This run uses the IHP SG13G2 PDK with a modified .lib file. The gates' delay, capacitance and power values were changed, so the results differ from those of the original IHP SG13G2. The other PDK files (.lef, .gds, wire RC) are unchanged.

File: src/rtl/queue_monitor.sv
// Door-sensor queue monitor: debounced entry/exit events, saturating occupancy
// count with sticky errors, and a sequentially divided wait-time estimate.

module queue_monitor_sensor #(
    parameter int DEB = 2
) (
    input  logic clk,
    input  logic reset,
    input  logic raw,
    output logic evt
);
    localparam int DCW = (DEB < 2) ? 1 : $clog2(DEB + 1);

    logic           s1, s2, d;
    logic [DCW-1:0] cnt;

    always_ff @(posedge clk) begin
        if (reset) begin
            s1  <= 1'b1;
            s2  <= 1'b1;
            d   <= 1'b1;
            cnt <= '0;
            evt <= 1'b0;
        end else begin
            s1  <= raw;
            s2  <= s1;
            evt <= 1'b0;
            if (s2 != d) begin
                if (cnt == DCW'(DEB - 1)) begin
                    d   <= s2;
                    cnt <= '0;
                    // only the falling (person arrives) edge is an event
                    evt <= d & ~s2;
                end else begin
                    cnt <= cnt + 1'b1;
                end
            end else begin
                cnt <= '0;
            end
        end
    end
endmodule

module queue_monitor #(
    parameter int CW  = 3,
    parameter int TW  = 2,
    parameter int ST  = 3,
    parameter int DEB = 2,
    parameter int WW  = 8
) (
    input  logic          clk,
    input  logic          reset,
    input  logic          x_in,
    input  logic          x_out,
    input  logic [TW-1:0] tcount,
    input  logic          clr_err,
    output logic          in_evt,
    output logic          out_evt,
    output logic [CW-1:0] pcount,
    output logic          full,
    output logic          empty,
    output logic          ovf,
    output logic          udf,
    output logic [WW-1:0] wtime,
    output logic          wvalid
);
    localparam int NW = CW + 1;
    localparam int IW = $clog2(NW + 1);
    localparam logic [CW-1:0] MAXP = '1;
    localparam logic [31:0]   WMAX = (32'd1 << WW) - 32'd1;

    typedef enum logic [1:0] {IDLE, DIV, DONE} dstate_t;

    queue_monitor_sensor #(.DEB(DEB)) u_in  (.clk(clk), .reset(reset), .raw(x_in),  .evt(in_evt));
    queue_monitor_sensor #(.DEB(DEB)) u_out (.clk(clk), .reset(reset), .raw(x_out), .evt(out_evt));

    // ---------------- occupancy ----------------
    logic          inc, dec, ovf_set, udf_set;
    logic [CW-1:0] pcount_nxt;

    assign inc = in_evt & ~out_evt;
    assign dec = out_evt & ~in_evt;

    always_comb begin
        pcount_nxt = pcount;
        ovf_set    = 1'b0;
        udf_set    = 1'b0;
        if (inc) begin
            if (full) ovf_set    = 1'b1;
            else      pcount_nxt = pcount + 1'b1;
        end
        if (dec) begin
            if (empty) udf_set    = 1'b1;
            else       pcount_nxt = pcount - 1'b1;
        end
    end

    always_ff @(posedge clk) begin
        if (reset) begin
            pcount <= '0;
            full   <= 1'b0;
            empty  <= 1'b1;
            ovf    <= 1'b0;
            udf    <= 1'b0;
        end else begin
            pcount <= pcount_nxt;
            full   <= (pcount_nxt == MAXP);
            empty  <= (pcount_nxt == '0);
            // a fresh error outranks a simultaneous clear
            ovf    <= ovf_set | (ovf & ~clr_err);
            udf    <= udf_set | (udf & ~clr_err);
        end
    end

    // ---------------- wait-time divider ----------------
    dstate_t       state;
    logic [CW-1:0] p_l;
    logic [TW-1:0] t_l, teff, rem, rem_nxt;
    logic [NW-1:0] num, quo;
    logic [IW-1:0] iter;
    logic [TW:0]   rem_sh;
    logic          ge, changed;
    logic [31:0]   prod;
    logic [WW-1:0] wsat;

    assign teff    = (tcount == '0) ? TW'(1) : tcount;
    assign changed = (pcount != p_l) || (teff != t_l);

    always_comb begin
        rem_sh  = {rem, num[NW-1]};
        ge      = (rem_sh >= {1'b0, t_l});
        rem_nxt = ge ? TW'(rem_sh - {1'b0, t_l}) : TW'(rem_sh);
        prod    = 32'(ST) * 32'(quo);
        wsat    = (prod > WMAX) ? WMAX[WW-1:0] : prod[WW-1:0];
    end

    always_ff @(posedge clk) begin
        if (reset) begin
            state  <= IDLE;
            p_l    <= '0;
            t_l    <= TW'(1);
            num    <= '0;
            rem    <= '0;
            quo    <= '0;
            iter   <= '0;
            wtime  <= '0;
            wvalid <= 1'b1;
        end else if (changed) begin
            // operands moved: (re)start from scratch, stale result never lands
            p_l    <= pcount;
            t_l    <= teff;
            num    <= {1'b0, pcount} + NW'(teff) - NW'(1);
            rem    <= '0;
            quo    <= '0;
            iter   <= '0;
            wvalid <= 1'b0;
            state  <= DIV;
        end else begin
            case (state)
                DIV: begin
                    num  <= num << 1;
                    rem  <= rem_nxt;
                    quo  <= {quo[NW-2:0], ge};
                    iter <= iter + 1'b1;
                    if (iter == IW'(CW)) state <= DONE;
                end
                DONE: begin
                    wtime  <= wsat;
                    wvalid <= 1'b1;
                    state  <= IDLE;
                end
                default: state <= IDLE;
            endcase
        end
    end
endmodule

File: config.mk
export PLATFORM = ihp-sg13g2
export DESIGN_NAME = queue_monitor
export DESIGN_NICKNAME = d
export VERILOG_FILES = /design/src/rtl/queue_monitor.sv
export SDC_FILE = /design/constraint.sdc
export NUM_CORES = 1
export LEC_CHECK = 0
export BUFFER_PORTS_ARGS = -buffer_cell sg13g2_buf_4
export CAP_MARGIN = 20
export CORE_ASPECT_RATIO = 1.1
export CORE_MARGIN = 20
export CORE_UTILIZATION = 60
export CTS_CLUSTER_SIZE = 6
export DETAILED_ROUTE_END_ITERATION = 10
export LIB_FILES = /design/modified/sg13g2_stdcell_typ_1p20V_25C.lib
export PLACE_DENSITY = 0.84
export SLEW_MARGIN = 25
export SYNTH_ARGS = -nofsm -noshare
export SYNTH_HDL_FRONTEND = slang
export SYNTH_SLANG_ARGS = --single-unit
File: constraint.sdc
create_clock -name clk -period 2.2 [get_ports clk]
set_clock_uncertainty 0.15 [all_clocks]
set_input_delay 0 -clock clk [delete_from_list [all_inputs] [get_ports clk]]
set_output_delay 0 -clock clk [all_outputs]
set_load 0.02 [all_outputs]
File: ihp-sg13g2_excerpts/config.mk
# Excerpt of ihp-sg13g2/config.mk
# A value set with ?= is a default, which the design's own settings replace.
export DONT_USE_CELLS += \
sg13g2_lgcp_1 \
sg13g2_sighold \
sg13g2_slgcp_1 \
sg13g2_dfrbp_2
export IO_PLACER_V ?= Metal2
export IO_PLACER_H ?= Metal3
export CORE_MARGIN ?= 17.5
export PLACE_DENSITY ?= 0.65
export MIN_ROUTING_LAYER    ?= Metal2
export MAX_ROUTING_LAYER    ?= Metal5
File: ihp-sg13g2_excerpts/tech.lef
# Excerpt of ihp-sg13g2/lef/sg13g2_tech.lef
LAYER Metal2
  TYPE ROUTING ;
  DIRECTION VERTICAL ;
  PITCH 0.48 ;
  WIDTH 0.20 ;
END Metal2
LAYER Metal3
  TYPE ROUTING ;
  DIRECTION HORIZONTAL ;
  PITCH 0.42 ;
  WIDTH 0.20 ;
END Metal3
LAYER Metal4
  TYPE ROUTING ;
  DIRECTION VERTICAL ;
  PITCH 0.48 ;
  WIDTH 0.20 ;
END Metal4
LAYER Metal5
  TYPE ROUTING ;
  DIRECTION HORIZONTAL ;
  PITCH 0.42 ;
  WIDTH 0.20 ;
END Metal5
# Excerpt of ihp-sg13g2/lef/sg13g2_stdcell.lef
SITE CoreSite
  CLASS CORE ;
  SIZE 0.48 BY 3.78 ;
END CoreSite
File: ihp-sg13g2_excerpts/setRC.tcl
# Excerpt of ihp-sg13g2/setRC.tcl
# kohm/um and pF/um, for estimates until the routed wires are extracted.
set_layer_rc -layer Metal2 -resistance 2.53519E-03 -capacitance 1.69121E-04
set_layer_rc -layer Metal3 -resistance 1.54329E-03 -capacitance 1.82832E-04
set_layer_rc -layer Metal4 -resistance 6.31424E-04 -capacitance 1.66454E-04
set_layer_rc -layer Metal5 -resistance 6.84051E-04 -capacitance 8.57431E-05
set_wire_rc -signal -resistance 2.07259E-03 -capacitance 1.73072E-04
set_wire_rc -clock -resistance 2.48603E-03 -capacitance 1.44812E-04
File: ihp-sg13g2_excerpts/modified/cells.lib
/* modified .lib (not the original values) */
/* Excerpt of the modified library that the flow read. Cells: for some kinds of gate, the type with
   the most instances after synthesis of run 1. Some cells of the worst setup path after synthesis
   of run 1 are included. Some of that path's arcs have their delay table, with only the index
   points near the path's slews and loads. The other tables are samples, cut to their first index
   points. Everything else is left out. */
/* /design/modified/sg13g2_stdcell_typ_1p20V_25C.lib (modified) */
library (sg13g2_stdcell_typ_1p20V_25C) {
  delay_model : table_lookup;
  capacitive_load_unit (1,pf);
  leakage_power_unit : "1pW";
  time_unit : "1ns";
  voltage_unit : "1V";
  input_threshold_pct_fall : 50;
  input_threshold_pct_rise : 50;
  nom_voltage : 1.2;
  output_threshold_pct_fall : 50;
  output_threshold_pct_rise : 50;
  slew_lower_threshold_pct_fall : 20;
  slew_lower_threshold_pct_rise : 20;
  slew_upper_threshold_pct_fall : 80;
  slew_upper_threshold_pct_rise : 80;
  power_lut_template (POWER_7x7ds1) {
    variable_1 : input_transition_time;
    variable_2 : total_output_net_capacitance;
  }
  lu_table_template (TIMING_DELAY_7x7ds1) {
    variable_1 : input_net_transition;
    variable_2 : total_output_net_capacitance;
  }
  power_lut_template (passive_POWER_7x1ds1) {
    variable_1 : input_transition_time;
  }
  cell (sg13g2_a21oi_1) {
    area : 9.072;
    cell_leakage_power : 44.646;
    pin (Y) {
      direction : "output";
      function : "!((A1*A2)+B1)";
      timing () {
        related_pin : "A1";
        timing_sense : negative_unate;
        timing_type : combinational;
        cell_rise (TIMING_DELAY_7x7ds1) {
          index_1 ("0.0186, 0.0966, 0.174");
          index_2 ("0.001, 0.0234, 0.039");
          values ( \
            "0.0361209, 0.137601, 0.206927", \
            "0.0559388, 0.162595, 0.232247", \
            "0.0667872, 0.183608, 0.254146" \
          );
        }
      }
      internal_power () {
        related_pin : "B1";
        rise_power (POWER_7x7ds1) {
          index_1 ("0.0186, 0.0966");
          index_2 ("0.001, 0.0234, 0.039");
          values ( \
            "0.00220478, 0.00264468, 0.0026041", \
            "0.00214634, 0.00240001, 0.00244723" \
          );
        }
      }
    }
    pin (A1) {
      direction : "input";
      capacitance : 0.00394824;
      rise_capacitance : 0.00391156;
      fall_capacitance : 0.00398492;
    }
    pin (A2) {
      direction : "input";
      capacitance : 0.00399483;
      rise_capacitance : 0.00405552;
      fall_capacitance : 0.00393414;
    }
    pin (B1) {
      direction : "input";
      capacitance : 0.00377056;
      rise_capacitance : 0.00386293;
      fall_capacitance : 0.0036782;
    }
  }
  cell (sg13g2_and3_1) {
    area : 12.7008;
    cell_leakage_power : 51.3317;
    pin (X) {
      direction : "output";
      function : "(A*B*C)";
      timing () {
        related_pin : "A";
        timing_sense : positive_unate;
        timing_type : combinational;
        cell_rise (TIMING_DELAY_7x7ds1) {
          index_1 ("0.0186, 0.0966");
          index_2 ("0.001, 0.0234, 0.039");
          values ( \
            "0.0952944, 0.175438, 0.222039", \
            "0.129002, 0.209687, 0.256593" \
          );
        }
      }
    }
    pin (A) {
      direction : "input";
      capacitance : 0.00387965;
      rise_capacitance : 0.00386876;
      fall_capacitance : 0.00389053;
    }
    pin (B) {
      direction : "input";
      capacitance : 0.00384705;
      rise_capacitance : 0.00391149;
      fall_capacitance : 0.0037826;
    }
    pin (C) {
      direction : "input";
      capacitance : 0.00385939;
      rise_capacitance : 0.00394221;
      fall_capacitance : 0.00377658;
    }
  }
  cell (sg13g2_buf_1) {
    area : 7.2576;
    cell_leakage_power : 39.7141;
    pin (X) {
      direction : "output";
      function : "A";
    }
    pin (A) {
      direction : "input";
      capacitance : 0.00224076;
      rise_capacitance : 0.0022698;
      fall_capacitance : 0.00221171;
    }
  }
  cell (sg13g2_buf_4) {
    area : 14.5152;
    pin (X) {
      direction : "output";
      function : "A";
      timing () {
        related_pin : "A";
        timing_sense : positive_unate;
        timing_type : combinational;
        cell_fall (TIMING_DELAY_7x7ds1) {
          index_1 ("0.0186, 0.0966");
          index_2 ("0.001, 0.0936");
          values ( \
            "0.0605713, 0.122847", \
            "0.0968497, 0.160103" \
          );
        }
      }
    }
    pin (A) {
      direction : "input";
      capacitance : 0.00366513;
      rise_capacitance : 0.00382061;
      fall_capacitance : 0.00350966;
    }
  }
  cell (sg13g2_dfrbpq_1) {
    area : 48.9888;
    cell_leakage_power : 306.31;
    pin (Q) {
      direction : "output";
      function : "IQ";
      timing () {
        related_pin : "CLK";
        timing_sense : non_unate;
        timing_type : rising_edge;
        cell_rise (TIMING_DELAY_7x7ds1) {
          index_1 ("0.0186, 0.0966");
          index_2 ("0.0234, 0.039, 0.0648");
          values ( \
            "0.212694, 0.254277, 0.323272", \
            "0.249314, 0.291009, 0.35966" \
          );
        }
      }
    }
    pin (CLK) {
      direction : "input";
      capacitance : 0.00335131;
      rise_capacitance : 0.00359291;
      fall_capacitance : 0.00306944;
      internal_power () {
        rise_power (passive_POWER_7x1ds1) {
          index_1 ("0.0186, 0.0966, 0.174");
          values ( \
            "0.0104945, 0.0101275, 0.0101526" \
          );
        }
      }
    }
    pin (D) {
      direction : "input";
      capacitance : 0.00171774;
      rise_capacitance : 0.00170553;
      fall_capacitance : 0.00172996;
    }
    pin (RESET_B) {
      direction : "input";
      capacitance : 0.00615486;
      rise_capacitance : 0.00616687;
      fall_capacitance : 0.00614484;
    }
    ff (IQ,IQN) {
      clear : "RESET_B'";
      clocked_on : "CLK";
      next_state : "D";
    }
  }
  cell (sg13g2_inv_1) {
    area : 5.4432;
    cell_leakage_power : 30.8716;
    pin (Y) {
      direction : "output";
      function : "!(A)";
      timing () {
        related_pin : "A";
        timing_sense : negative_unate;
        timing_type : combinational;
        cell_rise (TIMING_DELAY_7x7ds1) {
          index_1 ("0.0186, 0.0966, 0.174");
          index_2 ("0.001, 0.0234");
          values ( \
            "0.0269398, 0.111215", \
            "0.0521818, 0.166866", \
            "0.0647917, 0.210949" \
          );
        }
      }
    }
    pin (A) {
      direction : "input";
      capacitance : 0.00335492;
      rise_capacitance : 0.00341546;
      fall_capacitance : 0.00329438;
    }
  }
  cell (sg13g2_mux2_1) {
    area : 18.144;
    cell_leakage_power : 130.56;
    pin (X) {
      direction : "output";
      function : "(!S*A0)+(S*A1)";
      timing () {
        related_pin : "A0";
        timing_sense : positive_unate;
        timing_type : combinational;
        cell_rise (TIMING_DELAY_7x7ds1) {
          index_1 ("0.0186, 0.0966");
          index_2 ("0.001, 0.0234, 0.039");
          values ( \
            "0.0738744, 0.139909, 0.181417", \
            "0.107082, 0.173428, 0.215026" \
          );
        }
      }
    }
    pin (A0) {
      direction : "input";
      capacitance : 0.00286397;
      rise_capacitance : 0.0029077;
      fall_capacitance : 0.00282022;
    }
    pin (A1) {
      direction : "input";
      capacitance : 0.00297115;
      rise_capacitance : 0.00301471;
      fall_capacitance : 0.00292759;
    }
    pin (S) {
      direction : "input";
      capacitance : 0.00520182;
      rise_capacitance : 0.00524949;
      fall_capacitance : 0.00515415;
    }
  }
  cell (sg13g2_nand2_1) {
    area : 7.2576;
    cell_leakage_power : 32.4982;
    pin (Y) {
      direction : "output";
      function : "!(A*B)";
    }
    pin (A) {
      direction : "input";
      capacitance : 0.00288593;
      rise_capacitance : 0.00292764;
      fall_capacitance : 0.00284422;
    }
    pin (B) {
      direction : "input";
      capacitance : 0.00297812;
      rise_capacitance : 0.00309603;
      fall_capacitance : 0.0028602;
    }
  }
  cell (sg13g2_nand3_1) {
    area : 9.072;
    pin (Y) {
      direction : "output";
      function : "!(A*B*C)";
      timing () {
        related_pin : "C";
        timing_sense : negative_unate;
        timing_type : combinational;
        cell_fall (TIMING_DELAY_7x7ds1) {
          index_1 ("0.0186, 0.0966, 0.174, 0.3294");
          index_2 ("0.001, 0.0234");
          values ( \
            "0.0714389, 0.240641", \
            "0.103616, 0.279704", \
            "0.124861, 0.312729", \
            "0.154061, 0.369286" \
          );
        }
      }
    }
    pin (A) {
      direction : "input";
      capacitance : 0.00287977;
      rise_capacitance : 0.00291574;
      fall_capacitance : 0.0028438;
    }
    pin (B) {
      direction : "input";
      capacitance : 0.00300949;
      rise_capacitance : 0.00311491;
      fall_capacitance : 0.00290407;
    }
    pin (C) {
      direction : "input";
      capacitance : 0.00297917;
      rise_capacitance : 0.00310025;
      fall_capacitance : 0.00285809;
    }
  }
  cell (sg13g2_nor2_1) {
    area : 7.2576;
    cell_leakage_power : 53.071;
    pin (Y) {
      direction : "output";
      function : "!(A+B)";
    }
    pin (A) {
      direction : "input";
      capacitance : 0.00340556;
      rise_capacitance : 0.00337364;
      fall_capacitance : 0.00343748;
    }
    pin (B) {
      direction : "input";
      capacitance : 0.00326935;
      rise_capacitance : 0.0033519;
      fall_capacitance : 0.00318678;
    }
  }
  cell (sg13g2_nor4_2) {
    area : 21.7728;
    pin (Y) {
      direction : "output";
      function : "!(A+B+C+D)";
      timing () {
        related_pin : "B";
        timing_sense : negative_unate;
        timing_type : combinational;
        cell_rise (TIMING_DELAY_7x7ds1) {
          index_1 ("0.0186, 0.0966, 0.174");
          index_2 ("0.001, 0.0468");
          values ( \
            "0.100018, 0.358336", \
            "0.123866, 0.383434", \
            "0.139387, 0.403393" \
          );
        }
      }
    }
    pin (A) {
      direction : "input";
      capacitance : 0.00644995;
      rise_capacitance : 0.00637543;
      fall_capacitance : 0.00652445;
    }
    pin (B) {
      direction : "input";
      capacitance : 0.00640322;
      rise_capacitance : 0.00638379;
      fall_capacitance : 0.00642264;
    }
    pin (C) {
      direction : "input";
      capacitance : 0.00635271;
      rise_capacitance : 0.00638417;
      fall_capacitance : 0.00632125;
    }
    pin (D) {
      direction : "input";
      capacitance : 0.00619805;
      rise_capacitance : 0.00640492;
      fall_capacitance : 0.00599117;
    }
  }
  cell (sg13g2_o21ai_1) {
    area : 9.072;
    cell_leakage_power : 82.316;
    pin (Y) {
      direction : "output";
      function : "!((A1+A2)*B1)";
      timing () {
        related_pin : "A1";
        timing_sense : negative_unate;
        timing_type : combinational;
        cell_rise (TIMING_DELAY_7x7ds1) {
          index_1 ("0.0186, 0.0966");
          index_2 ("0.001, 0.0234");
          values ( \
            "0.0507995, 0.169957", \
            "0.0724647, 0.194584" \
          );
        }
      }
    }
    pin (A1) {
      direction : "input";
      capacitance : 0.00357384;
      rise_capacitance : 0.00367203;
      fall_capacitance : 0.00347566;
    }
    pin (A2) {
      direction : "input";
      capacitance : 0.00354104;
      rise_capacitance : 0.00373919;
      fall_capacitance : 0.00334288;
    }
    pin (B1) {
      direction : "input";
      capacitance : 0.00340221;
      rise_capacitance : 0.0034976;
      fall_capacitance : 0.00330682;
    }
  }
  cell (sg13g2_or2_1) {
    area : 9.072;
    cell_leakage_power : 65.4901;
    pin (X) {
      direction : "output";
      function : "(A+B)";
    }
    pin (A) {
      direction : "input";
      capacitance : 0.00291312;
      rise_capacitance : 0.00290197;
      fall_capacitance : 0.00292426;
    }
    pin (B) {
      direction : "input";
      capacitance : 0.0027106;
      rise_capacitance : 0.00277177;
      fall_capacitance : 0.00264942;
    }
  }
  cell (sg13g2_or3_1) {
    area : 12.7008;
    pin (X) {
      direction : "output";
      function : "(A+B+C)";
      timing () {
        related_pin : "C";
        timing_sense : positive_unate;
        timing_type : combinational;
        cell_fall (TIMING_DELAY_7x7ds1) {
          index_1 ("0.0186, 0.0966, 0.174, 0.3294");
          index_2 ("0.001, 0.0234, 0.039");
          values ( \
            "0.107008, 0.177992, 0.21448", \
            "0.13424, 0.205842, 0.242042", \
            "0.156147, 0.228991, 0.265639", \
            "0.189417, 0.264346, 0.30106" \
          );
        }
      }
    }
    pin (A) {
      direction : "input";
      capacitance : 0.00306119;
      rise_capacitance : 0.00307368;
      fall_capacitance : 0.00304872;
    }
    pin (B) {
      direction : "input";
      capacitance : 0.0029826;
      rise_capacitance : 0.00302597;
      fall_capacitance : 0.00293924;
    }
    pin (C) {
      direction : "input";
      capacitance : 0.00283563;
      rise_capacitance : 0.00294928;
      fall_capacitance : 0.002722;
    }
  }
  cell (sg13g2_tiehi) {
    area : 7.2576;
    cell_leakage_power : 45.2916;
    pin (L_HI) {
      direction : "output";
      function : "1";
    }
  }
  cell (sg13g2_xnor2_1) {
    area : 14.5152;
    cell_leakage_power : 99.3312;
    pin (Y) {
      direction : "output";
      function : "!(A^B)";
      timing () {
        related_pin : "B";
        timing_sense : non_unate;
        timing_type : combinational;
        cell_rise (TIMING_DELAY_7x7ds1) {
          index_1 ("0.0966, 0.174, 0.3294");
          index_2 ("0.001, 0.0234");
          values ( \
            "0.0648776, 0.185952", \
            "0.0801409, 0.215427", \
            "0.100799, 0.267028" \
          );
        }
      }
      internal_power () {
        related_pin : "B";
        rise_power (POWER_7x7ds1) {
          index_1 ("0.0186, 0.0966");
          index_2 ("0.001, 0.0234, 0.039");
          values ( \
            "0.00906831, 0.00903062, 0.00882489", \
            "0.00868392, 0.00886364, 0.00881996" \
          );
        }
      }
    }
    pin (A) {
      direction : "input";
      capacitance : 0.00646506;
      rise_capacitance : 0.00650323;
      fall_capacitance : 0.00642689;
    }
    pin (B) {
      direction : "input";
      capacitance : 0.00585156;
      rise_capacitance : 0.00587605;
      fall_capacitance : 0.00582706;
    }
  }
}
The following results are with the modified .lib, not the original.
* Cells and area after synthesis of run 1, for the excerpt's cell types *
instances and area
  library cell                   count  area (µm²)
  dfrbpq_1                       46     2253.5
  a21oi_1                        22     199.6
  nand2_1                        20     145.2
  nor2_1                         18     130.6
  o21ai_1                        14     127.0
  xnor2_1                        13     188.7
  inv_1                          11     59.9
  buf_1                          8      58.1
  mux2_1                         7      127.0
  or2_1                          6      54.4
  nand3_1                        5      45.4
  and3_1                         4      50.8
  buf_4                          2      29.0
  or3_1                          2      25.4
  nor4_2                         1      21.8
  tiehi                          1      7.3
  types not in the excerpt (17)  58     613.0
  all cells                      238    4136.6

* Slew, load and delay along the worst setup path after synthesis of run 1 *
No wires, ideal clock.

launch
  path kind = flip-flop to flip-flop
  launch clock arrival = 0.0000 ns

arcs
  library cell  timing arc  edge in and out  input slew (ns)  load capacitance (pF)  arc delay (ns)
  dfrbpq_1      CLK->Q      rise->rise       0.0000           0.0441                 0.2592
  xnor2_1       B->Y        rise->rise       0.1786           0.0101                 0.1362
  nand3_1       C->Y        rise->fall       0.1157           0.0088                 0.1715
  or3_1         C->X        fall->fall       0.1359           0.0035                 0.1535
  buf_4         A->X        fall->fall       0.0356           0.0385                 0.0938
  nor4_2        B->Y        fall->rise       0.0428           0.0017                 0.1114

at the end point
  data arrival time = 0.9255 ns
  data required time = 1.9196 ns
  setup slack = 0.9940 ns

The following results are with the modified .lib, not the original.
==> results.cfg, run 1 <==
[status]
outcome = completed

[drt]
routed-via-count = 1743
detailroute.wirelength.metal3_mm = 2.51
drc_violation_total_after_the_first_tritonroute_iteration = 114
route.metal4.wl_um = 148
detail_route.first_pass.iterations = 4
ant_nets = 0
route.final.wire_length_mm = 6.47
post-route-drc-count = 0
detail_route.wirelength.metal2_mm = 3.81
post_drt_wl_per_cell_um = 20.0
via_density = 5.40

[floorplan]
fp.dieArea_um2 = 15100
die_y_um = 127
initial_core_util_pct = 63.2
taps = 0
die_w_um = 119
core_region_area_um2 = 6550
design.portCount = 25
rows = 22

[cts]
cts-root-buf = buf_4
cts_sinks = 46
tritoncts.num_buffers = 9
tritoncts_clock_tree = done
worst_skew_pair_later_pin_latency_ns = 0.23
postCtsSetupRepairBufs = 0
cts.hold.buffers_added = 8
path_clk_slew_ns = 0.05
cts_buffer_depth = 2
cts_resizes = 0
htree_levels = 3

[run]
drv.max_cap_violation_count = 0

[sta]
worst_slew_pin_slew_ns = 0.266
max_freq_mhz = 733
timing.setup.tns_ns = 0
maxSlewHeadroom_pct = 89.4
whs_ns = 0.133
final-setup-viol-count = 0
timing.final.crit_share_pct = 62.0
finalWorstPathRequiredPeriod_ns = 1.36
rsz0062_at_grt = false
timing.final.max_slew_violations = 0
number_of_failing_hold_endpoints_at_the_final_stage = 0
drv_fanout = 0

[global_route]
grt_antenna_before_repair = 0
grt_max_degree = 9
globalRouteOverflowTotal = 0
grt_first_pass_wirelength_mm = 10.5
grt_pass1_vias = 1736
grt_util_all_layers_pct = 6.43

[yosys]
synth-seq-area-share_pct = 54.5
yosys_warnings = 1
synth.lib_cells_used.distinct = 33
synth-seq-cells = 46
synth_area_um2 = 4140
mapped_cells = 238
synth-compound-area-share_pct = 10.4
synth_simple_gate_area_share_pct = 22.4
largest_family_of_logic_cells_by_synthesized_area = simple AND/OR/NAND/NOR gates
synth.mux.area_fraction_pct = 3.07
post_synth.cell_area_avg_um2 = 17.4
synthXorXnorAreaFrac_pct = 5.26
synth_flop_cell = dfrbpq_1

[worst_setup_path]
timing.critical_path.from_type = flip-flop
crit_type = flip-flop to flip-flop
worstPathArrival_ns = 1.32
critical_path_fanout_max = 8
timing.rr.start = pcount[1]$_SDFF_PP0_
worstPathRequired_ns = 2.15
critical_path.endpoint_type = flip-flop
crit_start = pcount[1]$_SDFF_PP0_

[placement]
gp_routability_congestion = 0.494
place.detailed.instances = 304
hpwl_mm = 4.93
port_buffers = 22

[finish]
final_nets = 330
post-route-util_pct = 76.8
n_antenna_cell = 0
fill_cells = 275
synth_to_layout_area_growth_pct = 21.6
drive_above_1_share_pct = 10.8
finish.cell_count_without_fillers = 323

[pwr]
leakage_component_of_the_power_uw = 0.0811
power_density_nw_per_um2 = 327
irDropWorstVdd_mv = 2.15

[hold_path]
hp-class = flip-flop to flip-flop
timing.hold.worst.start = wtime[4]$_SDFFE_PP0P_
==> where the power goes <==
part	switching [µW]	internal, µW	total (µW)
Clock	196	256	452
Combinational	53.0	54.4	107
Sequential	9.29	1070	1080
Total	258	1380	1640
==> cells in the final DEF, fill, tap and decap left out, drive strengths merged <==
cell type,Yosys,layout
dfrbpq,46,46
tiehi,1,46
buf,12,41
a21oi,22,22
nand2,20,20
nor2,19,19
o21ai,14,14
inv,11,13
xnor2,13,13
nand2b,10,10
nor2b,10,10
dlygate4sd3,0,8
mux2,7,7
or2,6,6
a22oi,6,6
nor3,6,6
nand3b,6,6
nand3,5,5
and2,4,4
and3,4,4
nor4,4,4
or4,2,2
or3,2,2
xor2,2,2
a21o,2,2
tielo,1,2
nand4,1,1
a221oi,1,1
and4,1,1
==> Yosys cell counts, types with 7 or more instances <==
master	instances	share of area (%)
nand2_1	20	3.5
buf_1	8	1.4
a21oi_1	22	4.8
nand2b_1	10	2.2
inv_1	11	1.4
nor2_1	18	3.2
xnor2_1	13	4.6
o21ai_1	14	3.1
nor2b_1	8	1.8
dfrbpq_1	46	54
mux2_1	7	3.1
==> sequential cells by signal (all words and copies together), names as in the netlist, 3 cells and up <==
register and count:
iter 3, num 4, p_l 3, pcount 3, quo 4, wtime 6
==> layer usage <==
metal   GRT usage, %  part of all wire [%]  up-vias
Metal2          19.1                    59      759
Metal5             0                     0        -
Metal4             0                   2.3        0
Metal3          8.12                    39       24
Metal1             -                     -      960
==> critical path, cell delays in order (launching register included) <==
cell      delay (ns)
dfrbpq_1        0.26
xnor2_1         0.14
nand4_1         0.24
buf_1           0.19
or4_1           0.22
a21oi_1         0.06
==> path summary, 6_finish.rpt <==
check | end | slack [ns] | cells past startpoint
setup / recovery | wtime[3]$_SDFFE_PP0P_ | 0.84 | 5
hold / removal | wtime[4]$_SDFFE_PP0P_ | 0.13 | 2
setup reg to reg | wtime[3]$_SDFFE_PP0P_ | 0.84 | 5
hold reg to reg | wtime[4]$_SDFFE_PP0P_ | 0.13 | 2
==> logic make-up (layout without fill, tap and decap cells) <==
logic type / Yosys count / after routing
and+or+nand+nor: 100 / 100
DFF: 46 / 46
AOI/OAI and AO/OA: 45 / 45
buffers and inverters: 23 / 62
xor gates and xnor gates: 15 / 15
muxes: 7 / 7
other: 2 / 48
==> metrics by stage <==
| step | cell area [µm²] | worst slack (ns) | total power (µW) |
|---|---|---|---|
| 6_report | 5030 | 0.835 | 1640 |
| 5_1_grt | 5030 | 0.761 | 1690 |
| 4_1_cts | 5030 | 0.842 | 1650 |
| 2_1_floorplan | 4470 | 0.994 | 1160 |
| 3_5_place_dp | 4760 | 0.858 | 1190 |
| 3_3_place_gp | 4760 | 0.915 | 1190 |
==> final cells by class <==
| class | count | area (µm²) | share of cell area, % |
|---|---|---|---|
| clock inverters | 2 | 10.9 | 0.216 |
| flip-flops and latches | 46 | 2250 | 44.8 |
| repair buffers | 40 | 523 | 10.4 |
| clock buffers | 9 | 131 | 2.60 |
| inverters | 11 | 59.9 | 1.19 |
| multi-input cells | 167 | 1700 | 33.9 |
| tie cells | 48 | 348 | 6.93 |
Note: power is estimated with default switching activity, not from simulation.
==> inputs of run 2 (changes only) <==
- ABC_AREA: not set -> 1
- CORE_UTILIZATION: 60 -> 58
- PLACE_DENSITY: 0.84 -> 0.81
- clock period: 2.2 -> 1.3 ns (I/O delays scaled with it)
The following results are with the modified .lib, not the original.
==> run 2 against run 1 <==
  * Fmax is 16% higher
  * Sequential share of layout area barely moved
  * Hold slack got worse by 0.019 ns
  * Final cell count grew 7.7%
  * Highest routed layer is now Metal5
  * Sequential cell count did not move
  * Die area grew 1.3%
  * Utilization is 0.84 points lower
  * Area after synthesis shrank 1.5%
  * Sequential power is 69% higher
  * Register-to-register slack worse by 0.71 ns
  * Critical path depth is 1 higher
  * Non-clock buffer count stayed put
==> results.cfg, run 2 <==
[cts]
path_clk_slew_ns = 0.05
htree_levels = 3
cts_sinks = 46
tritoncts.num_buffers = 9
cts_buffer_depth = 2
tritoncts_clock_tree = done
cts-root-buf = buf_4
worst_skew_pair_later_pin_latency_ns = 0.22

[global_route]
grt_max_degree = 9
globalRouteOverflowTotal = 0
grt_antenna_before_repair = 0
grt_util_all_layers_pct = 6.30
grt_pass1_vias = 1778
grt_first_pass_wirelength_mm = 10.6

[yosys]
synth-seq-area-share_pct = 55.3
synth_top_area_share_pct = 55.3
netlist.top_cell.by_area = dfrbpq_1
synth.lib_cells_used.distinct = 23
synth-compound-area-share_pct = 11.0
synth_simple_gate_area_share_pct = 20.9
mapped_cells = 258
yosys.cell_count.top_type = nor2_1
synthXorXnorAreaFrac_pct = 5.34
leading_cell_types_by_total_area_after_synthesis = dfrbpq_1 55%, nor2_1 8.5%, a21oi_1 5.3%
largest_family_of_logic_cells_by_synthesized_area = simple AND/OR/NAND/NOR gates
synth-seq-cells = 46
post_synth.cell_area_avg_um2 = 15.8
synth_flop_cell = dfrbpq_1
synthTopCellsByCount = 48 x nor2_1, 46 x dfrbpq_1, 34 x inv_1
synth_area_um2 = 4080
yosys_warnings = 1
synth.mux.area_fraction_pct = 0

[finish]
multiInputGateArea_um2 = 1550
max_flop_register = wtime
reg.largest.list = wtime x6, num x4, quo x4
fill_cells = 301
post-route-util_pct = 76.0
n_antenna_cell = 0
most_used_cells_in_the_layout_excluding_fill_and_tap_cells = 48 x nor2_1, 46 x tiehi, 45 x dfrbpq_1, 34 x inv_1, 31 x buf_4
synth_to_layout_area_growth_pct = 23.6
sequential_standard_cell_area_um2 = 2260
layout.cells.most_common = nor2_1
final_nets = 355
drive_above_1_share_pct = 14.9
number_of_flip_flops_in_the_largest_register = 6

[pwr]
switching_share_pct = 16.4
p_seq_share_pct = 65.4
irDropWorstVdd_mv = 5.59
internal_power_uw = 2340
total_switching_power_uw = 461
combinationalPowerShare_pct = 7.4
leakage_component_of_the_power_uw = 0.0828
power_density_nw_per_um2 = 557
share_clk_of_total_power_pct = 27.3

[sta]
rsz0062_at_grt = false
number_of_failing_hold_endpoints_at_the_final_stage = 0
timing.final.max_slew_violations = 0
final-setup-viol-count = 0
finalWorstPathRequiredPeriod_ns = 1.18
maxSlewHeadroom_pct = 92.1
timing.setup.tns_ns = 0
final_critical_path_setup_slack_ns = 0.121
drv_fanout = 0
max_freq_mhz = 848
worst_slew_pin_slew_ns = 0.199
timing.final.crit_share_pct = 90.7
whs_ns = 0.114

[hold_path]
hp-class = flip-flop to flip-flop

[run]
drv.max_cap_violation_count = 0

[floorplan]
taps = 0
core_region_area_um2 = 6630
design.portCount = 25
fp.dieArea_um2 = 15300
die_w_um = 120
initial_core_util_pct = 61.5
rows = 22
die_y_um = 128

[placement]
port_buffers = 22
hpwl_mm = 5.00
placement.setup.worst_slack_ns = 0.0669
gp_routability_congestion = 0.477

[worst_setup_path]
crit_type = flip-flop to flip-flop
worstPathArrival_ns = 1.13
timing.critical_path.from_type = flip-flop
worstPathRequired_ns = 1.25
critical_path.endpoint_type = flip-flop
slowest_stage = dfrbpq_1
critical_path_fanout_max = 7
crit_path_max_incr_delay_ns = 0.24
cp_cell_sequence = xnor2_1 -> nor2b_2 -> nand2_2 -> nor2_2 -> inv_4 -> nor3_2
timing.critical_path.max_delay_family = simple AND/OR/NAND/NOR gates
crit_buf_inv = 1

[drt]
detail_route.first_pass.iterations = 4
ant_nets = 0
route.final.wire_length_mm = 6.47
post_drt_wl_per_cell_um = 18.6
routed-via-count = 1729
via_density = 4.97
post-route-drc-count = 0
drc_violation_total_after_the_first_tritonroute_iteration = 60

[status]
outcome = completed
[run 2: cell count changes after synthesis, moves of 5 or more]
cell      delta
nor2_1      +30
inv_1       +23
nor3_1       +8
o21ai_1      +8
mux2_1       -7
nand2b_1     -6
nand3b_1     -6
or2_1        -6
nor2b_1      -5
nor3_2       +5
[run 2: stage by stage]
| stage | cell area (µm²) | std cells | total power [µW] |
|---|---|---|---|
| final | 5030 | 348 | 2800 |
| after global placement | 4760 | 331 | 2030 |
| after CTS | 5000 | 348 | 2820 |
| after global routing | 5030 | 348 | 2890 |
| after detailed placement | 4760 | 331 | 2040 |
| after floorplan | 4410 | 304 | 1980 |
[run 2: path summary, 6_finish.rpt]
kind	slack (ns)	cells past startpoint	to	from
setup reg to reg	0.12	6	iter[0]$_SDFFE_PP0P_	pcount[0]$_SDFF_PP0_
setup / recovery	0.12	6	iter[0]$_SDFFE_PP0P_	pcount[0]$_SDFF_PP0_
hold / removal	0.11	1	u_in.cnt[0]$_SDFF_PP0_	u_in.cnt[0]$_SDFF_PP0_
hold reg to reg	0.11	1	u_in.cnt[0]$_SDFF_PP0_	u_in.cnt[0]$_SDFF_PP0_
[run 2: repair_timing]
item	4_1_cts	5_1_grt
setup buffers	0	0
setup endpoints to repair	0	14
hold buffers	6	0
hold endpoints to repair	19	0
gates resized for setup	0	6
[run 2: logic make-up after synthesis]
family / Yosys count
AND/OR/NAND/NOR: 101
AO/OA/AOI/OAI: 49
flip-flops: 46
buffers and inverters: 45
XOR/XNOR: 15
other: 2
[run 2: layer usage]
layer	routed length [µm]	vias to the layer above	GRT usage, %	share of wire (%)
Metal3	2620	20	8.93	40
Metal1	-	983	-	-
Metal5	22	-	0	0.34
Metal2	3690	724	17.4	57
Metal4	137	2	0	2.1
[run 2: final cells by class]
type | count | area share (%)
inverter | 38 | 4.76
sequential | 46 | 44.8
clock inverter | 2 | 0.216
multi-input combinational | 165 | 30.7
timing repair buffer | 40 | 10.0
tie | 48 | 6.92
clock buffer | 9 | 2.59
[run 2: power by group through the flow]
stage                     clock network [µW]  logic [µW]  registers (µW)
after global routing                     833         226            1830
after detailed placement                   0         183            1860
after floorplan                            0         130            1850
after CTS                                781         201            1830
after global placement                     0         179            1860
final                                    765         206            1830
==> inputs of run 3 (changes only) <==
- ABC_AREA: 1 -> not set
The following results are with the modified .lib, not the original.
==> run 3 against run 2 <==
  * Utilization up 0.88 points
  * Critical path depth unchanged
  * Hold slack better by 0.018 ns
  * Final cell count shrank 4.3%
  * Die area is 1.0% higher
  * Wire length is 3.1% higher
  * Via count increased by 3.2%
  * Highest routed layer is now Metal4
  * Global-route usage is 0.20 points higher
  * Non-clock buffer count up 10
  * First-iteration DRC count up 70%
  * Register-to-register slack got worse by 0.02 ns
  * Sequential share of layout area is 0.81 points lower
==> results.cfg, run 3 (synthesis results as in run 1) <==
[status]
outcome = completed

[finish]
n_antenna_cell = 0
drive_above_1_share_pct = 11.7
final_nets = 340
fill_cells = 281
max_flop_register = wtime
number_of_flip_flops_in_the_largest_register = 6
synth_to_layout_area_growth_pct = 23.9
post-route-cell-area_um2 = 5120
most_used_cells_in_the_layout_excluding_fill_and_tap_cells = 46 x dfrbpq_1, 46 x tiehi, 32 x buf_4, 22 x a21oi_1, 20 x nand2_1
reg.largest.list = wtime x6, num x4, quo x4

[worst_setup_path]
worstPathRequired_ns = 1.25
timing.critical_path.max_delay_family = simple AND/OR/NAND/NOR gates
critical_path.endpoint_type = flip-flop
slowest_stage = dfrbpq_1
crit_start = t_l[1]$_SDFFE_PP0P_
critical_path_fanout_max = 7
crit_path_max_incr_delay_ns = 0.24
cp_cell_sequence = and2_1 -> a22oi_1 -> buf_1 -> buf_2 -> or3_1 -> a21oi_1
crit_buf_inv = 2
timing.critical_path.from_type = flip-flop
worstPathArrival_ns = 1.15
crit_type = flip-flop to flip-flop
timing.rr.start = t_l[1]$_SDFFE_PP0P_

[drt]
routed-via-count = 1784
detail_route.first_pass.iterations = 4
drc_violation_total_after_the_first_tritonroute_iteration = 102
route.final.wire_length_mm = 6.67
via_density = 5.36
post_drt_wl_per_cell_um = 20.0
ant_nets = 0
post-route-drc-count = 0

[global_route]
grt_first_pass_wirelength_mm = 11.0
grt_antenna_before_repair = 0
grt_util_all_layers_pct = 6.50
globalRouteOverflowTotal = 0
grt_max_degree = 9
grt_pass1_vias = 1807

[pwr]
internal_power_uw = 2350
total_switching_power_uw = 425
power_density_nw_per_um2 = 542
switching_share_pct = 15.3
share_clk_of_total_power_pct = 27.0
combinationalPowerShare_pct = 6.9
leakage_component_of_the_power_uw = 0.0827
irDropWorstVdd_mv = 5.03
p_seq_share_pct = 66.0

[sta]
maxSlewHeadroom_pct = 87.9
timing.setup.tns_ns = 0
timing.final.crit_share_pct = 92.5
max_freq_mhz = 832
timing.final.max_slew_violations = 0
drv_fanout = 0
final-setup-viol-count = 0
rsz0062_at_grt = false
worst_slew_pin_slew_ns = 0.303
number_of_failing_hold_endpoints_at_the_final_stage = 0
finalWorstPathRequiredPeriod_ns = 1.20

[cts]
cts_buffer_depth = 2
tritoncts_clock_tree = done
htree_levels = 3
tritoncts.num_buffers = 9
path_clk_slew_ns = 0.04
cts-root-buf = buf_4
worst_skew_pair_later_pin_latency_ns = 0.22
cts_sinks = 46

[hold_path]
timing.hold.worst.start = u_out.s1$_SDFF_PP1_
hp-class = flip-flop to flip-flop

[floorplan]
design.portCount = 25
die_w_um = 121
taps = 0
die_y_um = 129
fp.dieArea_um2 = 15500
rows = 22
initial_core_util_pct = 62.1
core_region_area_um2 = 6670

[run]
drv.max_cap_violation_count = 0

[placement]
gp_routability_congestion = 0.491
hpwl_mm = 5.16
place_area_um2 = 4830
port_buffers = 22
-- run 3: changes by cell type in the layout (fill, tap and decap cells not counted), sizes merged, moves of 6 or more --
cell	previous run	this run
o21ai	22	14
inv	40	13
nor3	19	6
nand3b	0	6
buf	43	50
nor2	50	19
nand2b	4	10
mux2	0	7
or2	0	6
-- run 3: what timing repair did --
action | CTS | global route
resized for setup | 0 | 1
setup buffers | 0 | 0
endpoints found under the setup margin | 0 | 2
endpoints found under the hold margin | 21 | 0
hold buffers | 9 | 0
-- run 3: final cells by class --
type	count	area [µm²]	share of cell area (%)
clock buffer	9	131	2.55
clock inverter	2	10.9	0.212
inverter	11	59.9	1.17
multi-input combinational	167	1700	33.3
sequential	46	2250	44.0
tie	48	348	6.80
timing repair buffer	50	617	12.0
-- run 3: metrics by stage --
stage                     utilization (%)  total power [µW]  setup WS, ns  hold slack (ns)  std cells
after floorplan                         -              1970        0.0940          -0.0549        284
after global placement               72.5              2010         0.126           0.0231        313
after detailed placement             72.5              2020        0.0811           0.0244        313
after CTS                            76.8              2790        0.0634            0.133        333
after global routing                 76.9              2870       0.00989            0.143        333
final                                76.9              2780        0.0975            0.132        333
-- run 3: final timing paths --
path                                         endpoint  slack [ns]  depth (start not counted)
worst max-delay path            wtime[4]$_SDFFE_PP0P_         0.1                          6
worst min-delay path              u_out.s2$_SDFF_PP1_        0.13                          1
worst max register to register  wtime[4]$_SDFFE_PP0P_         0.1                          6
worst min register to register    u_out.s2$_SDFF_PP1_        0.13                          1
-- run 3: power groups by stage --
stage,combinational [µW],sequential [µW],clock (µW)
2_1_floorplan,115,1850,0
3_3_place_gp,157,1850,0
3_5_place_dp,162,1860,0
4_1_cts,189,1830,765
5_1_grt,210,1830,824
6_report,193,1830,750
-- run 3: layer usage --
metal	part of all wire, %	track usage, %	wire length [µm]	up-vias
Metal1	-	-	-	985
Metal2	61	19.0	4070	766
Metal3	37	8.29	2440	33
Metal4	2.5	0.126	164	0
Metal5	0	0	0	-
-- run 3: worst register-to-register path, stage delays in order, from the launching register on --
cell	delay [ns]
dfrbpq_1	0.24
and2_1	0.13
a22oi_1	0.09
buf_1	0.13
buf_2	0.13
or3_1	0.15
a21oi_1	0.07
